===== src/rtl/ccff_pkg.sv =====
// Shared definitions for the configuration-chain loader.
//   ccff_state_e : loader FSM states
//   ceil_div     : words per pass from chain length and word width
//   cnt_w        : width of a counter that must hold the value n
//   idx_w        : width of an index over n positions (at least 1)
package ccff_pkg;

  typedef enum logic [1:0] {
    IDLE   = 2'd0,
    LOAD   = 2'd1,
    VERIFY = 2'd2,
    DONE   = 2'd3
  } ccff_state_e;

  function automatic int ceil_div(input int a, input int b);
    return (a + b - 1) / b;
  endfunction

  function automatic int cnt_w(input int n);
    return $clog2(n + 1);
  endfunction

  function automatic int idx_w(input int n);
    return (n < 2) ? 1 : $clog2(n);
  endfunction

endpackage


===== src/rtl/ccff_word_serializer.sv =====
// Word-to-bit serializer feeding the configuration chain.
// Holds one host word and shifts it out LSB-first, one bit per enabled cycle.
//   clk_i, rst_ni  : clock, asynchronous active-low reset
//   clr_i          : synchronous flush (drops the buffered word)
//   busy_i         : loader is in a shifting pass
//   room_i         : the pass still needs more words
//   last_word_i    : the word accepted now is the last of the pass
//   last_lim_i     : index of the final kept bit of the last word
//   s_data_i/s_valid_i/s_ready_o : host word stream
//   accept_o       : a word is taken this cycle
//   head_o         : current bit presented to the chain
//   vld_o          : buffer holds bits still to be shifted
module ccff_word_serializer
  import ccff_pkg::*;
#(
  parameter  int WORD_W = 32,
  localparam int BIDX_W = idx_w(WORD_W)
) (
  input  logic              clk_i,
  input  logic              rst_ni,
  input  logic              clr_i,
  input  logic              busy_i,
  input  logic              room_i,
  input  logic              last_word_i,
  input  logic [BIDX_W-1:0] last_lim_i,
  input  logic [WORD_W-1:0] s_data_i,
  input  logic              s_valid_i,
  output logic              s_ready_o,
  output logic              accept_o,
  output logic              head_o,
  output logic              vld_o
);

  logic [WORD_W-1:0] word_q;
  logic              vld_q;
  logic [BIDX_W-1:0] bidx_q;
  logic [BIDX_W-1:0] lim_q;
  logic              shift;

  assign shift = vld_q & busy_i;

  // A new word may land in the same cycle the previous word's top bit leaves,
  // which keeps the chain shifting at one bit per cycle across word borders.
  assign s_ready_o = busy_i & room_i &
                     (~vld_q | (shift & (bidx_q == BIDX_W'(WORD_W - 1))));
  assign accept_o  = s_valid_i & s_ready_o;
  assign head_o    = word_q[0];
  assign vld_o     = vld_q;

  always_ff @(posedge clk_i or negedge rst_ni) begin
    if (!rst_ni) begin
      word_q <= '0;
      vld_q  <= 1'b0;
      bidx_q <= '0;
      lim_q  <= BIDX_W'(WORD_W - 1);
    end else if (clr_i) begin
      word_q <= '0;
      vld_q  <= 1'b0;
      bidx_q <= '0;
      lim_q  <= BIDX_W'(WORD_W - 1);
    end else if (accept_o) begin
      word_q <= s_data_i;
      vld_q  <= 1'b1;
      bidx_q <= '0;
      // The last word of a pass may carry bits past the chain end; they are
      // never shifted because the buffer empties at the shorter limit.
      lim_q  <= last_word_i ? last_lim_i : BIDX_W'(WORD_W - 1);
    end else if (shift) begin
      word_q <= word_q >> 1;
      if (bidx_q == lim_q) begin
        vld_q  <= 1'b0;
        bidx_q <= '0;
      end else begin
        bidx_q <= bidx_q + BIDX_W'(1);
      end
    end
  end

endmodule


===== src/rtl/ccff_loader.sv =====
// Configuration-chain bitstream loader (prog_clk domain).
// Streams host words LSB-first into a CHAIN_LEN-flop daisy chain and can run a
// second pass that compares the chain tail against the re-sent bitstream.
//   prog_clk, pReset        : clock, asynchronous active-low reset
//   start, verify_en, abort : control (abort has priority over everything)
//   s_data/s_valid/s_ready  : host word stream
//   ccff_head, ccff_en      : serial bit and shift enable to the chain
//   ccff_tail               : serial bit returning from the chain end
//   busy, done              : pass in progress / one-cycle completion pulse
//   mismatch_cnt, err       : saturating verify mismatch count, nonzero flag
module ccff_loader
  import ccff_pkg::*;
#(
  parameter int CHAIN_LEN = 1024,
  parameter int WORD_W    = 32,
  parameter int CNT_W     = 16
) (
  input  logic              prog_clk,
  input  logic              pReset,
  input  logic              start,
  input  logic              verify_en,
  input  logic              abort,
  input  logic [WORD_W-1:0] s_data,
  input  logic              s_valid,
  output logic              s_ready,
  output logic              ccff_head,
  output logic              ccff_en,
  input  logic              ccff_tail,
  output logic              busy,
  output logic              done,
  output logic [CNT_W-1:0]  mismatch_cnt,
  output logic              err
);

  localparam int NW       = ceil_div(CHAIN_LEN, WORD_W);
  localparam int BC_W     = cnt_w(CHAIN_LEN);
  localparam int WC_W     = cnt_w(NW);
  localparam int BIDX_W   = idx_w(WORD_W);
  localparam int LAST_LIM = CHAIN_LEN - (NW - 1) * WORD_W - 1;

  ccff_state_e      state_q;
  logic             busy_q;
  logic             done_q;
  logic             verify_q;
  logic [BC_W-1:0]  bit_cnt_q;
  logic [WC_W-1:0]  word_cnt_q;
  logic [CNT_W-1:0] mism_q;
  logic [CNT_W-1:0] mism_d;
  logic             accept;
  logic             vld;
  logic             shift;
  logic             last_shift;
  logic             miss;

  function automatic logic [CNT_W-1:0] sat_inc(input logic [CNT_W-1:0] v);
    return (&v) ? v : v + CNT_W'(1);
  endfunction

  ccff_word_serializer #(
    .WORD_W (WORD_W)
  ) u_ser (
    .clk_i       (prog_clk),
    .rst_ni      (pReset),
    .clr_i       (abort),
    .busy_i      (busy_q),
    .room_i      (word_cnt_q < WC_W'(NW)),
    .last_word_i (word_cnt_q == WC_W'(NW - 1)),
    .last_lim_i  (BIDX_W'(LAST_LIM)),
    .s_data_i    (s_data),
    .s_valid_i   (s_valid),
    .s_ready_o   (s_ready),
    .accept_o    (accept),
    .head_o      (ccff_head),
    .vld_o       (vld)
  );

  // Enable is an AND of two flops only, so no host input reaches the chain
  // clock gate combinationally.
  assign shift      = vld & busy_q;
  assign last_shift = shift & (bit_cnt_q == BC_W'(CHAIN_LEN - 1));

  // During VERIFY the tail flop holds the first-pass copy of the bit that is
  // being re-sent on the head right now.
  assign miss   = (state_q == VERIFY) & shift & (ccff_tail != ccff_head);
  assign mism_d = miss ? sat_inc(mism_q) : mism_q;

  always_ff @(posedge prog_clk or negedge pReset) begin
    if (!pReset) begin
      state_q    <= IDLE;
      busy_q     <= 1'b0;
      done_q     <= 1'b0;
      verify_q   <= 1'b0;
      bit_cnt_q  <= '0;
      word_cnt_q <= '0;
      mism_q     <= '0;
    end else if (abort) begin
      // mismatch_cnt deliberately keeps its value across an abort
      state_q    <= IDLE;
      busy_q     <= 1'b0;
      done_q     <= 1'b0;
      bit_cnt_q  <= '0;
      word_cnt_q <= '0;
    end else begin
      case (state_q)
        IDLE: begin
          done_q <= 1'b0;
          if (start) begin
            state_q    <= LOAD;
            busy_q     <= 1'b1;
            verify_q   <= verify_en;
            mism_q     <= '0;
            bit_cnt_q  <= '0;
            word_cnt_q <= '0;
          end
        end
        LOAD, VERIFY: begin
          mism_q <= mism_d;
          if (accept) word_cnt_q <= word_cnt_q + WC_W'(1);
          if (shift)  bit_cnt_q  <= bit_cnt_q + BC_W'(1);
          if (last_shift) begin
            bit_cnt_q  <= '0;
            word_cnt_q <= '0;
            if (state_q == LOAD && verify_q) begin
              state_q <= VERIFY;
            end else begin
              state_q <= DONE;
              busy_q  <= 1'b0;
              done_q  <= 1'b1;
            end
          end
        end
        DONE: begin
          state_q <= IDLE;
          done_q  <= 1'b0;
        end
        default: begin
          state_q <= IDLE;
          busy_q  <= 1'b0;
          done_q  <= 1'b0;
        end
      endcase
    end
  end

  assign ccff_en      = shift;
  assign busy         = busy_q;
  assign done         = done_q;
  assign mismatch_cnt = mism_q;
  assign err          = |mism_q;

endmodule


===== config.mk =====
export PLATFORM = ihp-sg13g2
export DESIGN_NAME = ccff_loader
export DESIGN_NICKNAME = d
export VERILOG_FILES = /design/src/rtl/ccff_pkg.sv /design/src/rtl/ccff_word_serializer.sv /design/src/rtl/ccff_loader.sv
export SDC_FILE = /design/constraint.sdc
export NUM_CORES = 1
export LEC_CHECK = 0
export BUFFER_PORTS_ARGS = -buffer_cell sg13g2_buf_2
export CORE_ASPECT_RATIO = 1.4
export CORE_UTILIZATION = 52
export DETAILED_ROUTE_END_ITERATION = 7
export PLACE_DENSITY = 0.85
export SLEW_MARGIN = 30
export SYNTH_ARGS = -nofsm -noshare
export SYNTH_HDL_FRONTEND = slang
export SYNTH_SLANG_ARGS = --single-unit

===== constraint.sdc =====
create_clock -name prog_clk -period 1.35 [get_ports prog_clk]
set_clock_uncertainty 0.05 [all_clocks]
set_input_delay 0.405 -clock prog_clk [delete_from_list [all_inputs] [get_ports prog_clk]]
set_output_delay 0.405 -clock prog_clk [all_outputs]
set_load 0.1 [all_outputs]

==> reports/metrics.cfg <==
[floorplan]
die_w_um = 137
die_area_um2 = 24400
io_pins = 61
core_um2 = 14200
initial_core_util = 0.533
nWellTaps = 0
die_y_um = 178
rows = 37

[logic_synthesis]
yosysUniqueCellTypes = 32
synth_area_leaders = dfrbpq_1 (49%), mux2_1 (8.4%), nor2_1 (8.2%)
synth_area_um2 = 7590
ys.flop_type = dfrbpq_1
syn_inst = 474
synthMostInstantiatedCell = nor2_1
yosysTopAreaCell = dfrbpq_1
yosysWarnings = 1
ys_seq_elements = 76
synth_seq_area_share = 0.491
avgSynthCellArea_um2 = 16.0
synth_top_area_share = 0.491
synth_common_cells = nor2_1 (86), dfrbpq_1 (76), nor3_1 (48), mux2_1 (35), nand2_1 (25)
synth_fp_nets = 513

[sta]
max-slew-margin-rel = 0.908
drv_fanout = 1
hold_viol = 0
maxSlewViolCount = 0
grt_setup_unrepaired = true
finalCritPeriodShare = 1.16
fin_hold_ws_ps = 229
fin_crit_ps = 1560
worst_slack_ps = -209
max_freq_ghz = 0.641
worst_slew_pin_slew_ps = 231
finalSetupViolCount = 41
fin_setup_tns_ps = -3280

[route]
route.detailed.drc = 0
vias = 4072
drtAntennaViolNets = 0
firstDrtPassIters = 5
drtIter0Drc = 319
finalWirelength_um = 16600
vias_per_cell = 6.34
wl_per_cell_um = 25.8

[finish]
final_cell_area_um2 = 10200
area_growth_syn_to_layout_pct = 35.1
drive_gt1_frac = 0.283
post-route-util = 0.720
diodes = 0
final_net_count = 669
fillers = 605

[worst_setup_path]
critPathMaxFanout = 3
cp_slowest_cell = o21ai_1
required_ps = 900
start_kind = flip-flop
cp-end-kind = primary output
cp.arrival_ps = 1100
crit_family = simple AND/OR/NAND/NOR gates
path_cells = nand3_1, o21ai_1, and2_1, buf_8
crit_buf_inv = 1
critPathKind = reg -> out
max_stage_delay_ps = 210

[power_and_ir_drop]
p_leak_uw = 0.339
power_density_nw_per_um2 = 876
ir_drop_uv = 12800

[grt]
grt_pass1_wl_um = 23900
grt-ovfl-total = 0
grt_pass1_vias = 3788
grt_max_degree = 17
grt_usage = 0.0861
antenna_found_initial = 0

[worst_hold_path]
min_path_type = in -> reg

[outcome]
status = finished, violations left
violations = fanout limit, setup timing

[clock_tree]
root_buffer = buf_8
cts_buffers = 17
path_clk_slew_ps = 30
clock_path_buffers = 2
cts_tree = done
clkSinkCount = 76
h-tree-depth = 4
clk-insertion-delay-late_ps = 300

[placement]
hpwl_um = 11300
placed_cell_area_um2 = 8630
place_ws_ps = -173
gp_congestion = 0.516
port_buffers = 60

[job]
cap_violations = 0

registers in the layout (all words and copies together), names as in the netlist, 2 cells and up:
signal,flops
u_ser.word_q,32
mismatch_cnt,16
bit_cnt_q,11
word_cnt_q,6
u_ser.bidx_q,5
state_q,2
final timing paths:
check | to | start | slack [ps] | depth (start not counted)
setup / recovery | s_ready | u_ser.bidx_q[2] | -210 | 4
hold / removal | u_ser.word_q[31] | s_data[31] | 230 | 3
setup reg to reg | word_cnt_q[3] | u_ser.bidx_q[2] | -160 | 10
hold reg to reg | done | done | 250 | 2
max in group asynchronous | u_ser.word_q[3] | pReset | 580 | 3
min in group asynchronous | word_cnt_q[3] | pReset | 310 | 1
layout by cell type (no fill, tap or decap), types with 22 or more instances in the layout:
master	n
buf_1	73
buf_16	22
buf_2	79
dfrbpq_1	56
inv_1	25
mux2_1	35
nand2_1	23
nand3_1	23
nor2_1	77
nor3_1	31
o21ai_1	23
worst reg2reg max path, stage delays in order, from the launching register on:
cell and delay [ps]:
dfrbpq_2 200, nand3_1 120, o21ai_1 210, buf_1 110, buf_2 80, nor2b_2 140, buf_2 110, buf_8 80
buf_8 70, nand4_1 100, a22oi_1 90
cell type report:
| cell class | count | area (um2) | share of cell area |
|---|---|---|---|
| Multi-Input combinational cell | 347 | 3720 | 0.363 |
| Clock buffer | 27 | 822 | 0.0802 |
| Sequential cell | 76 | 3760 | 0.367 |
| Inverter | 22 | 122 | 0.0119 |
| Clock inverter | 4 | 21.8 | 0.00212 |
| Timing Repair Buffer | 166 | 1810 | 0.176 |
cell families (layout without fill, tap and decap cells):
kind of cell / Yosys count / in the layout / synth area share
AOI/OAI and AO/OA: 65 / 65 / 0.0856
xor gates and xnor gates: 13 / 13 / 0.0249
buffers and inverters: 51 / 219 / 0.0483
DFF: 76 / 76 / 0.491
muxes: 35 / 35 / 0.0837
and+or+nand+nor: 234 / 234 / 0.267
per-layer routing:
metal   part of all wire  up-vias  track usage  routed length [um]
Metal2              0.57     1865        0.251                9490
Metal3              0.36      180        0.112                6020
Metal5                 0        -            0                   0
Metal4             0.065        0      0.00175                1080
Metal1                 -     2027            -                   -
report_power, final:
group          total, uW  internal (uW)  switching (uW)
combinational       2480           1040            1440
clock               2650           1860             787
sequential          3850           3620             232
total               8980           6520            2460
repair_timing:
action | 4_1_cts | 5_1_grt
pin swaps | 6 | 22
hold buffers | 0 | 0
resized for setup | 10 | 61
setup endpoints to repair | 17 | 57
cloned | 0 | 0
setup buffers | 7 | 24
metrics by stage:
stage	total power, uW	std cells
floorplan	5300	474
global placement	5770	580
detailed placement	5860	580
CTS	8560	618
global route	9320	642
finish	8980	642
Note: power is estimated with default switching activity, not from simulation.
